**src/rtl/alu.sv**
```systemverilog
// Single-cycle registered ALU: AND/OR/ADD/SUB/SLT/NOR with zero and signed-overflow flags.
// Results appear one clock after in_valid; with in_valid low the outputs hold and out_valid drops.
module alu #(
    parameter int WIDTH = 32
) (
    input  logic             clk,
    input  logic             rst,
    input  logic [3:0]       aluOp,
    input  logic [WIDTH-1:0] data1,
    input  logic [WIDTH-1:0] data2,
    input  logic             in_valid,
    output logic [WIDTH-1:0] result,
    output logic             zero,
    output logic             overflow,
    output logic             out_valid
);

    localparam logic [3:0] OP_AND = 4'b0000;
    localparam logic [3:0] OP_OR  = 4'b0001;
    localparam logic [3:0] OP_ADD = 4'b0010;
    localparam logic [3:0] OP_SUB = 4'b0110;
    localparam logic [3:0] OP_SLT = 4'b0111;
    localparam logic [3:0] OP_NOR = 4'b1100;

    // Operands share a sign; the sum's sign flipped away from it.
    function automatic logic add_overflow(input logic [WIDTH-1:0] a,
                                          input logic [WIDTH-1:0] b,
                                          input logic [WIDTH-1:0] s);
        return (a[WIDTH-1] == b[WIDTH-1]) && (s[WIDTH-1] != a[WIDTH-1]);
    endfunction

    // Operands differ in sign; the difference's sign flipped away from A.
    function automatic logic sub_overflow(input logic [WIDTH-1:0] a,
                                          input logic [WIDTH-1:0] b,
                                          input logic [WIDTH-1:0] d);
        return (a[WIDTH-1] != b[WIDTH-1]) && (d[WIDTH-1] != a[WIDTH-1]);
    endfunction

    logic [WIDTH-1:0] sum_s;
    logic [WIDTH-1:0] diff_s;
    logic             less_s;
    logic [WIDTH-1:0] result_s;
    logic             overflow_s;
    logic             zero_s;

    logic [WIDTH-1:0] result_r;
    logic             zero_r;
    logic             overflow_r;
    logic             out_valid_r;

    assign sum_s  = data1 + data2;
    assign diff_s = data1 - data2;
    // A true signed compare keeps SLT correct even when A-B overflows.
    assign less_s = ($signed(data1) < $signed(data2));

    // Operation select and overflow flag.
    always_comb begin
        result_s   = {WIDTH{1'b0}};
        overflow_s = 1'b0;
        case (aluOp)
            OP_AND: result_s = data1 & data2;
            OP_OR:  result_s = data1 | data2;
            OP_ADD: begin
                result_s   = sum_s;
                overflow_s = add_overflow(data1, data2, sum_s);
            end
            OP_SUB: begin
                result_s   = diff_s;
                overflow_s = sub_overflow(data1, data2, diff_s);
            end
            OP_SLT: result_s = {{(WIDTH-1){1'b0}}, less_s};
            OP_NOR: result_s = ~(data1 | data2);
            default: begin
                result_s   = {WIDTH{1'b0}};
                overflow_s = 1'b0;
            end
        endcase
    end

    assign zero_s = (result_s == {WIDTH{1'b0}});

    // Output registers: reset wins, valid loads, otherwise hold data and drop valid.
    always_ff @(posedge clk) begin
        if (rst) begin
            result_r    <= {WIDTH{1'b0}};
            zero_r      <= 1'b1;
            overflow_r  <= 1'b0;
            out_valid_r <= 1'b0;
        end else if (in_valid) begin
            result_r    <= result_s;
            zero_r      <= zero_s;
            overflow_r  <= overflow_s;
            out_valid_r <= 1'b1;
        end else begin
            out_valid_r <= 1'b0;
        end
    end

    assign result    = result_r;
    assign zero      = zero_r;
    assign overflow  = overflow_r;
    assign out_valid = out_valid_r;

endmodule

```
**config.mk**
```make
export PLATFORM = asap7
export DESIGN_NAME = alu
export DESIGN_NICKNAME = d
export VERILOG_FILES = /design/src/rtl/alu.sv
export SDC_FILE = /design/constraint.sdc
export NUM_CORES = 1
export LEC_CHECK = 0
export BUFFER_PORTS_ARGS = -buffer_cell BUFx2_ASAP7_75t_R
export CELL_PAD_IN_SITES_DETAIL_PLACEMENT = 0
export CELL_PAD_IN_SITES_GLOBAL_PLACEMENT = 2
export CORE_UTILIZATION = 40
export CORNER = TC
export CTS_CLUSTER_DIAMETER = 10
export DETAILED_ROUTE_END_ITERATION = 10
export PLACE_DENSITY_LB_ADDON = 0.1
export SYNTH_ARGS = -nofsm -noshare
export SYNTH_HDL_FRONTEND = slang
export SYNTH_SLANG_ARGS = --single-unit
```
**constraint.sdc**
```tcl
# times in ps, capacitances in fF
create_clock -name clk -period 1289 [get_ports clk]
set_input_delay 0 -clock clk [delete_from_list [all_inputs] [get_ports clk]]
set_output_delay 0 -clock clk [all_outputs]
set_load 10 [all_outputs]
```
**asap7_excerpts/config.mk**
```make
# Excerpt of asap7/config.mk
# The design's config.mk overrides what is set with ?=.
export DONT_USE_CELLS          = *x1p*_ASAP7* *xp*_ASAP7*
export DONT_USE_CELLS          += SDF* ICG*
export IO_PLACER_H             ?= M4
export IO_PLACER_V             ?= M5
export PLACE_DENSITY ?= 0.60
export MIN_ROUTING_LAYER       ?= M2
export MIN_CLK_ROUTING_LAYER   ?= M4
export MAX_ROUTING_LAYER       ?= M7
```
**asap7_excerpts/tech.lef**
```lef
# Excerpt of asap7/lef/asap7_tech_1x_201209.lef
LAYER M2
  TYPE ROUTING ;
  DIRECTION HORIZONTAL ;
  WIDTH 0.018 ;
  PITCH 0.045 0.036 ;
END M2
LAYER M3
  TYPE ROUTING ;
  DIRECTION VERTICAL ;
  PITCH 0.036 ;
  WIDTH 0.018 ;
END M3
LAYER M4
  TYPE ROUTING ;
  DIRECTION HORIZONTAL ;
  PITCH 0.048 ;
  WIDTH 0.024 ;
END M4
LAYER M5
  TYPE ROUTING ;
  DIRECTION VERTICAL ;
  PITCH 0.048 ;
  WIDTH 0.024 ;
END M5
LAYER M6
  TYPE ROUTING ;
  DIRECTION HORIZONTAL ;
  PITCH 0.064 ;
  WIDTH 0.032 ;
END M6
LAYER M7
  TYPE ROUTING ;
  DIRECTION VERTICAL ;
  PITCH 0.064 ;
  WIDTH 0.032 ;
  TYPE ROUTING ;
  DIRECTION VERTICAL ;
END M7
# Excerpt of asap7/lef/asap7sc7p5t_28_R_1x_220121a.lef
SITE asap7sc7p5t
  CLASS CORE ;
  SIZE 0.054 BY 0.270 ;
END asap7sc7p5t
```
**asap7_excerpts/setRC.tcl**
```tcl
# Excerpt of asap7/setRC.tcl
# Resistance in kohm and capacitance in fF, per um of wire. Final timing uses extracted values instead.
set_layer_rc -layer M2 -resistance 4.62311E-02 -capacitance 1.84542E-01
set_layer_rc -layer M3 -resistance 3.63251E-02 -capacitance 1.53955E-01
set_layer_rc -layer M4 -resistance 2.03083E-02 -capacitance 1.89434E-01
set_layer_rc -layer M5 -resistance 1.93005E-02 -capacitance 1.71593E-01
set_layer_rc -layer M6 -resistance 1.18619E-02 -capacitance 1.76146E-01
set_layer_rc -layer M7 -resistance 1.25311E-02 -capacitance 1.47030E-01
set_wire_rc -signal -resistance 3.23151E-02 -capacitance 1.73323E-01
set_wire_rc -clock -resistance 5.13971E-02 -capacitance 1.44549E-01
```
**asap7_excerpts/cells.lib**
```liberty
/* Excerpt of the cell library that the flow read, with its values unchanged. Cells: for some kinds
   of gate, the type with the most instances after synthesis. Some cells of the worst setup path
   after layout are included. Delay tables are given for some arcs of that path, cut to the rows and
   columns near its slews and loads. Of an arc's conditions, only those that set its delay on the
   path are kept. The other tables are samples, cut to their first index points. Units and nominal
   conditions, the same in each file, are given once. Everything else is left out. */
/* asap7/lib/NLDM/asap7sc7p5t_AO_RVT_TT_nldm_211120.lib.gz */
library (asap7sc7p5t_AO_RVT_TT_nldm_211120) {
  delay_model : table_lookup;
  capacitive_load_unit (1,ff);
  leakage_power_unit : "1pW";
  time_unit : "1ps";
  voltage_unit : "1V";
  nom_temperature : 25;
  nom_voltage : 0.7;
  operating_conditions (PVT_0P7V_25C) {
    process : 1;
    temperature : 25;
    voltage : 0.7;
  }
  lu_table_template (delay_template_7x7_x1) {
    variable_1 : input_net_transition;
    variable_2 : total_output_net_capacitance;
  }
  cell (AO21x1_ASAP7_75t_R) {
    area : 0.08748;
    leakage_power () {
      value : 121.333;
    }
    pin (Y) {
      direction : output;
      function : "(A1 * A2) + (B)";
    }
    pin (A1) {
      direction : input;
      capacitance : 0.556025;
    }
    pin (A2) {
      direction : input;
      capacitance : 0.57002;
    }
    pin (B) {
      direction : input;
      capacitance : 0.570737;
    }
  }
  cell (AOI221x1_ASAP7_75t_R) {
    area : 0.20412;
    pin (Y) {
      direction : output;
      function : "(!A1 * !B1 * !C) + (!A1 * !B2 * !C) + (!A2 * !B1 * !C) + (!A2 * !B2 * !C)";
      timing () {
        related_pin : "C";
        timing_sense : negative_unate;
        timing_type : combinational;
        when : "(A1 * !A2 * B1 * !B2)";
        cell_rise (delay_template_7x7_x1) {
          index_1 ("10, 20");
          index_2 ("1.44, 2.88, 5.76");
          values ( \
            "18.1556, 26.5795, 43.2508", \
            "21.1048, 29.4143, 46.2969" \
          );
        }
      }
    }
    pin (A1) {
      direction : input;
      capacitance : 0.882277;
    }
    pin (A2) {
      direction : input;
      capacitance : 0.835462;
    }
    pin (B1) {
      direction : input;
      capacitance : 0.88196;
    }
    pin (B2) {
      direction : input;
      capacitance : 0.841105;
    }
    pin (C) {
      direction : input;
      capacitance : 0.869254;
    }
  }
}
/* asap7/lib/NLDM/asap7sc7p5t_INVBUF_RVT_TT_nldm_220122.lib.gz */
library (asap7sc7p5t_INVBUF_RVT_TT_nldm_211120) {
  lu_table_template (delay_template_7x7_x1) {
    variable_1 : input_net_transition;
    variable_2 : total_output_net_capacitance;
  }
  cell (BUFx2_ASAP7_75t_R) {
    area : 0.0729;
    pin (Y) {
      direction : output;
      function : "A";
      timing () {
        related_pin : "A";
        timing_sense : positive_unate;
        timing_type : combinational;
        cell_rise (delay_template_7x7_x1) {
          index_1 ("5, 10");
          index_2 ("1.44, 2.88, 5.76");
          values ( \
            "17.1391, 20.4947, 26.5415", \
            "18.9382, 22.2233, 28.3809" \
          );
        }
      }
    }
    pin (A) {
      direction : input;
      capacitance : 0.534279;
    }
  }
  cell (INVx1_ASAP7_75t_R) {
    area : 0.04374;
    leakage_power () {
      value : 51.1588;
    }
    pin (Y) {
      direction : output;
      function : "!A";
    }
    pin (A) {
      direction : input;
      capacitance : 0.619928;
    }
  }
  cell (INVx4_ASAP7_75t_R) {
    area : 0.08748;
    pin (Y) {
      direction : output;
      function : "!A";
      timing () {
        related_pin : "A";
        timing_sense : negative_unate;
        timing_type : combinational;
        cell_fall (delay_template_7x7_x1) {
          index_1 ("80, 160");
          index_2 ("2.88, 5.76");
          values ( \
            "16.5167, 23.0462", \
            "21.3209, 30.2569" \
          );
        }
      }
    }
    pin (A) {
      direction : input;
      capacitance : 2.33645;
    }
  }
}
/* asap7/lib/NLDM/asap7sc7p5t_SIMPLE_RVT_TT_nldm_211120.lib.gz */
library (asap7sc7p5t_SIMPLE_RVT_TT_nldm_211120) {
  lu_table_template (delay_template_7x7_x1) {
    variable_1 : input_net_transition;
    variable_2 : total_output_net_capacitance;
  }
  power_lut_template (power_template_7x7_x1) {
    variable_1 : input_transition_time;
    variable_2 : total_output_net_capacitance;
  }
  cell (AND2x2_ASAP7_75t_R) {
    area : 0.08748;
    leakage_power () {
      value : 149.786;
    }
    pin (Y) {
      direction : output;
      function : "(A * B)";
      internal_power () {
        related_pin : "B";
        rise_power (power_template_7x7_x1) {
          index_1 ("5, 10");
          index_2 ("1.44, 2.88, 5.76");
          values ( \
            "0.175097, 0.183024, 0.191141", \
            "0.171715, 0.179555, 0.187858" \
          );
        }
      }
    }
    pin (A) {
      direction : input;
      capacitance : 0.483326;
    }
    pin (B) {
      direction : input;
      capacitance : 0.526322;
    }
  }
  cell (AND5x1_ASAP7_75t_R) {
    area : 0.11664;
    pin (Y) {
      direction : output;
      function : "(A * B * C * D * E)";
      timing () {
        related_pin : "D";
        timing_sense : positive_unate;
        timing_type : combinational;
        cell_rise (delay_template_7x7_x1) {
          index_1 ("5, 10, 20, 40");
          index_2 ("5.76, 11.52");
          values ( \
            "60.1439, 83.6733", \
            "61.2407, 84.7712", \
            "63.0427, 86.5839", \
            "66.12, 89.6583" \
          );
        }
      }
    }
    pin (A) {
      direction : input;
      capacitance : 0.515454;
    }
    pin (B) {
      direction : input;
      capacitance : 0.467662;
    }
    pin (C) {
      direction : input;
      capacitance : 0.466734;
    }
    pin (D) {
      direction : input;
      capacitance : 0.468173;
    }
    pin (E) {
      direction : input;
      capacitance : 0.505024;
    }
  }
  cell (MAJx2_ASAP7_75t_R) {
    area : 0.13122;
    leakage_power () {
      value : 196.641;
    }
    pin (Y) {
      direction : output;
      function : "(A * B) + (A * C) + (B * C)";
      internal_power () {
        related_pin : "C";
        when : "(!A * B)";
        rise_power (power_template_7x7_x1) {
          index_1 ("5, 10");
          index_2 ("1.44, 2.88");
          values ( \
            "0.134855, 0.141295", \
            "0.130195, 0.136886" \
          );
        }
      }
    }
    pin (A) {
      direction : input;
      capacitance : 0.597618;
    }
    pin (B) {
      direction : input;
      capacitance : 1.12771;
    }
    pin (C) {
      direction : input;
      capacitance : 0.95901;
    }
  }
}
```
Word level (Yosys, flattened, before mapping)
Index checks and enable logic that the tools add are counted.

Input port bits: 71. Output and inout bits: 35. Bits in latches: 0. Word-level logic and storage cells: 26. Register bits: 35. Memories: 0. ROM bits: 0. RAM bits: 0.

Muxes and demuxes: 3. Order comparisons: 1. Equal/unequal tests: 9. Divide/modulo/power cells: 0. Reduce and logical (&&, ||, !) cells: 4. Multipliers: 0. Add/sub/neg operators: 2. Shifts and indexed selects: 0. Bitwise operators: 3.

Operator list (number): case mux 32 bit (6 select lines) (1); adder 32 bit (1); AND 32 bit (1); zero test 32 bit (1); < comparator 32 bit (1); NOT 32 bit (1); OR 32 bit (1); subtractor 32 bit (1); == test 4 x 3 -> 1 bit (second input constant) (2); == test 4 x 1 -> 1 bit (second input constant) (1); == test 4 x 2 -> 1 bit (second input constant) (1); == test 4 bit (second input constant) (1); zero test 4 bit (1); != test 1 bit (3); logical AND 1 bit (2); case mux 1 bit (2 select lines) (1); == test 1 bit (1); two-way mux 1 bit (1).

Longest topological paths before layout
Word-level depth: 4. Mapped depth: 15. Gate-level depth less buffers: 15.

Worst setup path after synthesis
OpenSTA, ideal clock, no wires.

Path kind: input-to-reg. Start point: input port data1[0]. End point: register zero_r, in the netlist zero. Arrival time: 422.5 ps. Setup time: 19.8 ps. Required time: 1269.2 ps. Path buffers: 0. Slack: 846.7 ps. Cell stages on the path: 15. Path through: INVx1 -> AND2x2 -> FAx1 -> INVx1 -> MAJx2 -> AOI211x1 -> OR3x1 -> AOI221x1 -> OA211x2 -> AND4x1 -> AND5x2 -> AND5x1 -> AND5x1 -> AND4x1 -> AO31x2.

Longest elaborated chain between the ends: 4. Elaborated cells between the ends (all ways): 8. Classes of those cells: add/sub (2); order compare (1); mux (1); bitwise (3); reduce/logical (1).

Ends and longest elaborated chain: start, declared (RTL line 9) `input logic [WIDTH-1:0] data1,`; branches (longest 2 deep; another with subtractor 32 bit); case mux 32 bit (6 select lines) (*) (RTL line 60) `case (aluOp)`; zero test 32 bit (*) (RTL line 80) `assign zero_s = (result_s == {WIDTH{1'b0}});`; end signal, assigned (RTL line 91) `zero_r <= zero_s;`; end, declared (RTL line 47) `logic zero_r;`.

Mark *: on every way between the ends. A chain may end at the register's enable or synchronous reset.

Worst setup path in the final report
Start point: input port aluOp[0]. End point: register zero_r, in the netlist zero.

Longest elaborated chain between the ends: 3. Elaborated cells between the ends (all ways): 8. Classes of those cells: eq/ne (5); mux (1); reduce/logical (2).

Ends and longest elaborated chain: start, declared (RTL line 8) `input logic [3:0] aluOp,`; == test 4 bit (tied with other cells) (RTL line 60); case mux 32 bit (6 select lines) (*) (RTL line 60); zero test 32 bit (*) (RTL line 80).

Every way passes the cells marked *; elsewhere a longest branch is shown, timed or not.

Use of the excerpt's cells after synthesis
Cells by type: INVx1 (number 113, total area 4.943 um^2); AND2x2 (number 94, total area 8.223 um^2); AO21x1 (number 79, total area 6.911 um^2); MAJx2 (number 63, total area 8.267 um^2); BUFx2 (number 49, total area 3.572 um^2); AOI221x1 (number 18, total area 3.674 um^2); AND5x1 (number 3, total area 0.350 um^2); INVx4 (number 1, total area 0.087 um^2); types not in the excerpt (51) (number 543, total area 70.684 um^2); total (number 963, total area 106.711 um^2).

Slew, load and delay along the final worst setup path
Loads are pin plus wire capacitance. Wire resistance can move a delay away from a plain table lookup.

Path kind: input-to-reg. Arrival at the input port: 0.0 ps.

Arc by arc: BUFx2 (timing arc A->Y, transitions rise->rise, wire delay to the input 0.0 ps, input slew 0.1 ps, load 0.66 fF, arc delay 13.5 ps, output arrival 13.5 ps); BUFx3 (timing arc A->Y, transitions rise->rise, wire delay to the input 0.0 ps, input slew 7.3 ps, load 41.66 fF, arc delay 63.5 ps, output arrival 77.0 ps); INVx4 (timing arc A->Y, transitions rise->fall, wire delay to the input 8.0 ps, input slew 141.0 ps, load 5.15 fF, arc delay 26.6 ps, output arrival 111.7 ps); AND4x1 (timing arc B->Y, transitions fall->fall, wire delay to the input 0.3 ps, input slew 34.7 ps, load 27.51 fF, arc delay 107.7 ps, output arrival 219.7 ps); AO32x1 (timing arc A3->Y, transitions fall->fall, wire delay to the input 2.1 ps, input slew 204.7 ps, load 1.02 fF, arc delay 66.6 ps, output arrival 288.4 ps); AOI221x1 (timing arc C->Y, transitions fall->rise, wire delay to the input 0.1 ps, input slew 17.2 ps, load 2.05 fF, arc delay 23.8 ps, output arrival 312.3 ps); AND4x1 (timing arc D->Y, transitions rise->rise, wire delay to the input 0.1 ps, input slew 54.0 ps, load 0.89 fF, arc delay 37.0 ps, output arrival 349.4 ps); AND4x1 (timing arc D->Y, transitions rise->rise, wire delay to the input 0.1 ps, input slew 16.5 ps, load 1.49 fF, arc delay 35.9 ps, output arrival 385.4 ps); AND5x2 (timing arc E->Y, transitions rise->rise, wire delay to the input 0.2 ps, input slew 21.5 ps, load 0.55 fF, arc delay 41.1 ps, output arrival 426.6 ps); AND5x1 (timing arc D->Y, transitions rise->rise, wire delay to the input 0.0 ps, input slew 13.8 ps, load 0.88 fF, arc delay 42.0 ps, output arrival 468.6 ps); AND5x1 (timing arc D->Y, transitions rise->rise, wire delay to the input 0.1 ps, input slew 18.2 ps, load 0.64 fF, arc delay 41.8 ps, output arrival 510.5 ps); AND4x1 (timing arc D->Y, transitions rise->rise, wire delay to the input 0.0 ps, input slew 16.3 ps, load 1.17 fF, arc delay 34.0 ps, output arrival 544.6 ps); AO31x2 (timing arc A2->Y, transitions rise->rise, wire delay to the input 0.1 ps, input slew 19.1 ps, load 0.74 fF, arc delay 22.5 ps, output arrival 567.2 ps).

Arrival time: 567.3 ps. Required time: 1333.7 ps. Slack: 766.4 ps.

==> impl_metrics.py <==
metrics = {
    "die": {
        "start_util": 0.405,
        "rows": 60,
        "die_h_um": 18.3,
        "io_pins": 106,
        "dieArea_um2": 336,
        "core-area_um2": 263,
        "die_x_um": 18.3,
    },
    "global_routing": {
        "grt_max_degree": 53,
        "grt_use_total": 0.107,
        "grt_pass1_wl_mm": 4.60,
        "overflow": 0,
        "grt_pass1_vias": 8117,
    },
    "setup_path": {
        "worstSetupPathType": "input port to flop",
        "r2r-end": "zero",
        "worstPathArrival_ps": 567,
        "crit-reg2reg-launch": "zero",
        "r2r_slack_ps": 1165,
        "reg2reg_depth": 3,
        "critPathRequiredTime_ps": 1334,
        "cp_max_fo": 33,
        "cp-start-kind": "input port",
        "crit_path_end_kind": "flop",
    },
    "clock_network": {
        "path_clk_slew_ps": 25,
        "cts_buffer_depth": 2,
        "cts.htree.levels": 2,
        "clkSinkCount": 35,
        "cts_setup_buffers": 0,
        "cts_resized": 0,
        "hold_buffers": 4,
        "cts_tree": "done",
        "root_buffer": "BUFx4",
        "clock_latency_ps": 56,
        "cts_buffers": 5,
    },
    "pwr": {
        "p_leak_uw": 0.0856,
        "ir_drop_mv": 1.08,
        "power_density_nw_per_um2": 1650,
    },
    "sta": {
        "grt_setup_unrepaired": "no",
        "timing.fmax_ghz": 1.91,
        "skew_ps": 0,
        "post-route-min-period_ps": 523,
        "hold_violations": 0,
        "slew_violations": 0,
        "max_slew_margin": 0.176,
        "setup_viol": 0,
        "fin_tns_setup_ps": 0,
        "fin_crit_sh": 0.405,
        "tightestPinTransition_ps": 264,
    },
    "cells_and_area": {
        "n_antenna_cell": 0,
        "instances_no_fill": 1135,
        "multi_input_area_um2": 84.4,
        "seq_area_um2": 10.2,
        "fillers": 1547,
        "finalNetCount": 1087,
        "mostFrequentLayoutCell": "INVx1",
        "layout-drive-gt1-share": 0.433,
        "area_growth_syn_to_layout_pct": 6.29,
        "final_cell_mix": "INVx1 (113), BUFx2 (109), AND2x2 (94)",
    },
    "placed_design": {
        "io_buffers": 105,
        "dpl.cell_count": 1123,
        "dpl.hpwl_mm": 2.44,
        "place_congestion": 0.595,
    },
    "routing": {
        "vias": 9167,
        "first_pass_iters": 4,
        "vias_per_cell": 8.08,
        "wl_per_cell_um": 2.72,
        "drtIter0Drc": 235,
        "drc_errors": 0,
        "wl_mm": 3.09,
        "ant_nets": 0,
    },
    "logic_synthesis": {
        "ys_warn_count": 1,
        "avgSynthCellArea_um2": 0.111,
        "async_reset_ff_frac": 0,
        "seq_area_frac_synth": 0.0956,
        "syn-num-nets": 1036,
        "ys_types": 59,
        "syn_area_um2": 107,
        "synth_seq_cells": 35,
        "synth_ff_type": "DFFHQNx1",
        "syn_inst": 963,
    },
    "status": {
        "status": "completed",
    },
    "min_path": {
        "whs_path_depth": 3,
        "holdCritStartpoint": "rst",
        "min_to": "result[2]",
        "hold_class": "input port to flop",
    },
    "flow_run": {
        "max-cap-violations": 0,
    },
}
==> where the power goes <==
part,switching [uW],internal (uW)
Combinational,66.3,46.9
Sequential,1.16,34.8
Clock,12.5,25.6
Total,80.0,107
==> worst max-delay path: stages <==
cell and delay [ps]:
BUFx2 14, BUFx3 63, INVx4 27, AND4x1 108
AO32x1 67, AOI221x1 24, AND4x1 37, AND4x1 36
AND5x2 41, AND5x1 42, AND5x1 42, AND4x1 34
AO31x2 23
==> cell usage after synthesis (5+ instances only) <==
library cell,n,area share
XNOR2x2,16,0.024
MAJx2,63,0.077
AO221x1,17,0.023
OR4x1,10,0.0096
AO21x1,79,0.065
OR3x1,23,0.019
AOI21x1,27,0.030
AO32x1,23,0.025
NAND2x1,56,0.046
XOR2x2,25,0.038
OA22x2,5,0.0068
AOI211x1,21,0.034
OR2x2,13,0.011
OAI21x1,13,0.014
BUFx4f,5,0.0055
OA211x2,38,0.042
BUFx6f,5,0.0068
BUFx2,49,0.033
NOR2x1,38,0.031
AOI22x1,15,0.020
DFFHQNx1,35,0.096
OA21x2,32,0.031
AND3x1,44,0.036
AOI221x1,18,0.034
AND2x2,94,0.077
AO22x1,7,0.0086
AND4x1,17,0.016
INVx1,113,0.046
==> per-stage QoR <==
step | worst slack (ps) | hold WS, ps | instance area [um2] | utilization | power (uW)
after global placement | 715 | 44.0 | 112 | 0.424 | 150
after floorplan | 847 | -3.53 | 107 | - | 133
after CTS | 776 | 5.07 | 113 | 0.431 | 187
after detailed placement | 710 | 44.1 | 112 | 0.424 | 150
final | 766 | 4.38 | 113 | 0.431 | 187
after global routing | 761 | 7.78 | 113 | 0.431 | 193
==> area by class of cell <==
cell class,count,share of cell area
multi-input cells,739,0.744
flip-flops and latches,35,0.0900
repair buffers,114,0.0739
inverters,119,0.0472
well taps,120,0.0309
clock buffers,8,0.0140
==> logic make-up (layout without fill, tap and decap cells) <==
logic type	Yosys count	in the layout	share of synthesized area
compound gates	315	315	0.368
flops	35	35	0.0956
simple gates	311	311	0.269
fa+ha+maj	67	67	0.0840
xor+xnor	46	46	0.0698
buf+inv	189	241	0.114
==> per-layer routing <==
layer / up-vias / global-route usage / wire (um)
M7: - / 0 / 0
M6: 0 / 0 / 0
M5: 0 / 0.0180 / 71
M4: 49 / 0.0152 / 203
M3: 443 / 0.202 / 1410
M2: 5132 / 0.282 / 1400
M1: 3543 / - / -
==> state kept, by name, indices dropped and copies added (netlist names) <==
register   count
result        32
zero           1
overflow       1
out_valid      1
==> worst max-delay path by stage <==
stage,startpoint,end,slack (ps),depth (start not counted)
after floorplan,data1[0],zero,847,15
after global placement,aluOp[0],zero,715,13
after detailed placement,aluOp[0],zero,710,13
after CTS,aluOp[0],zero,776,13
after global routing,aluOp[0],zero,761,13
final,aluOp[0],zero,766,13
(Power assumes the default switching activity.)
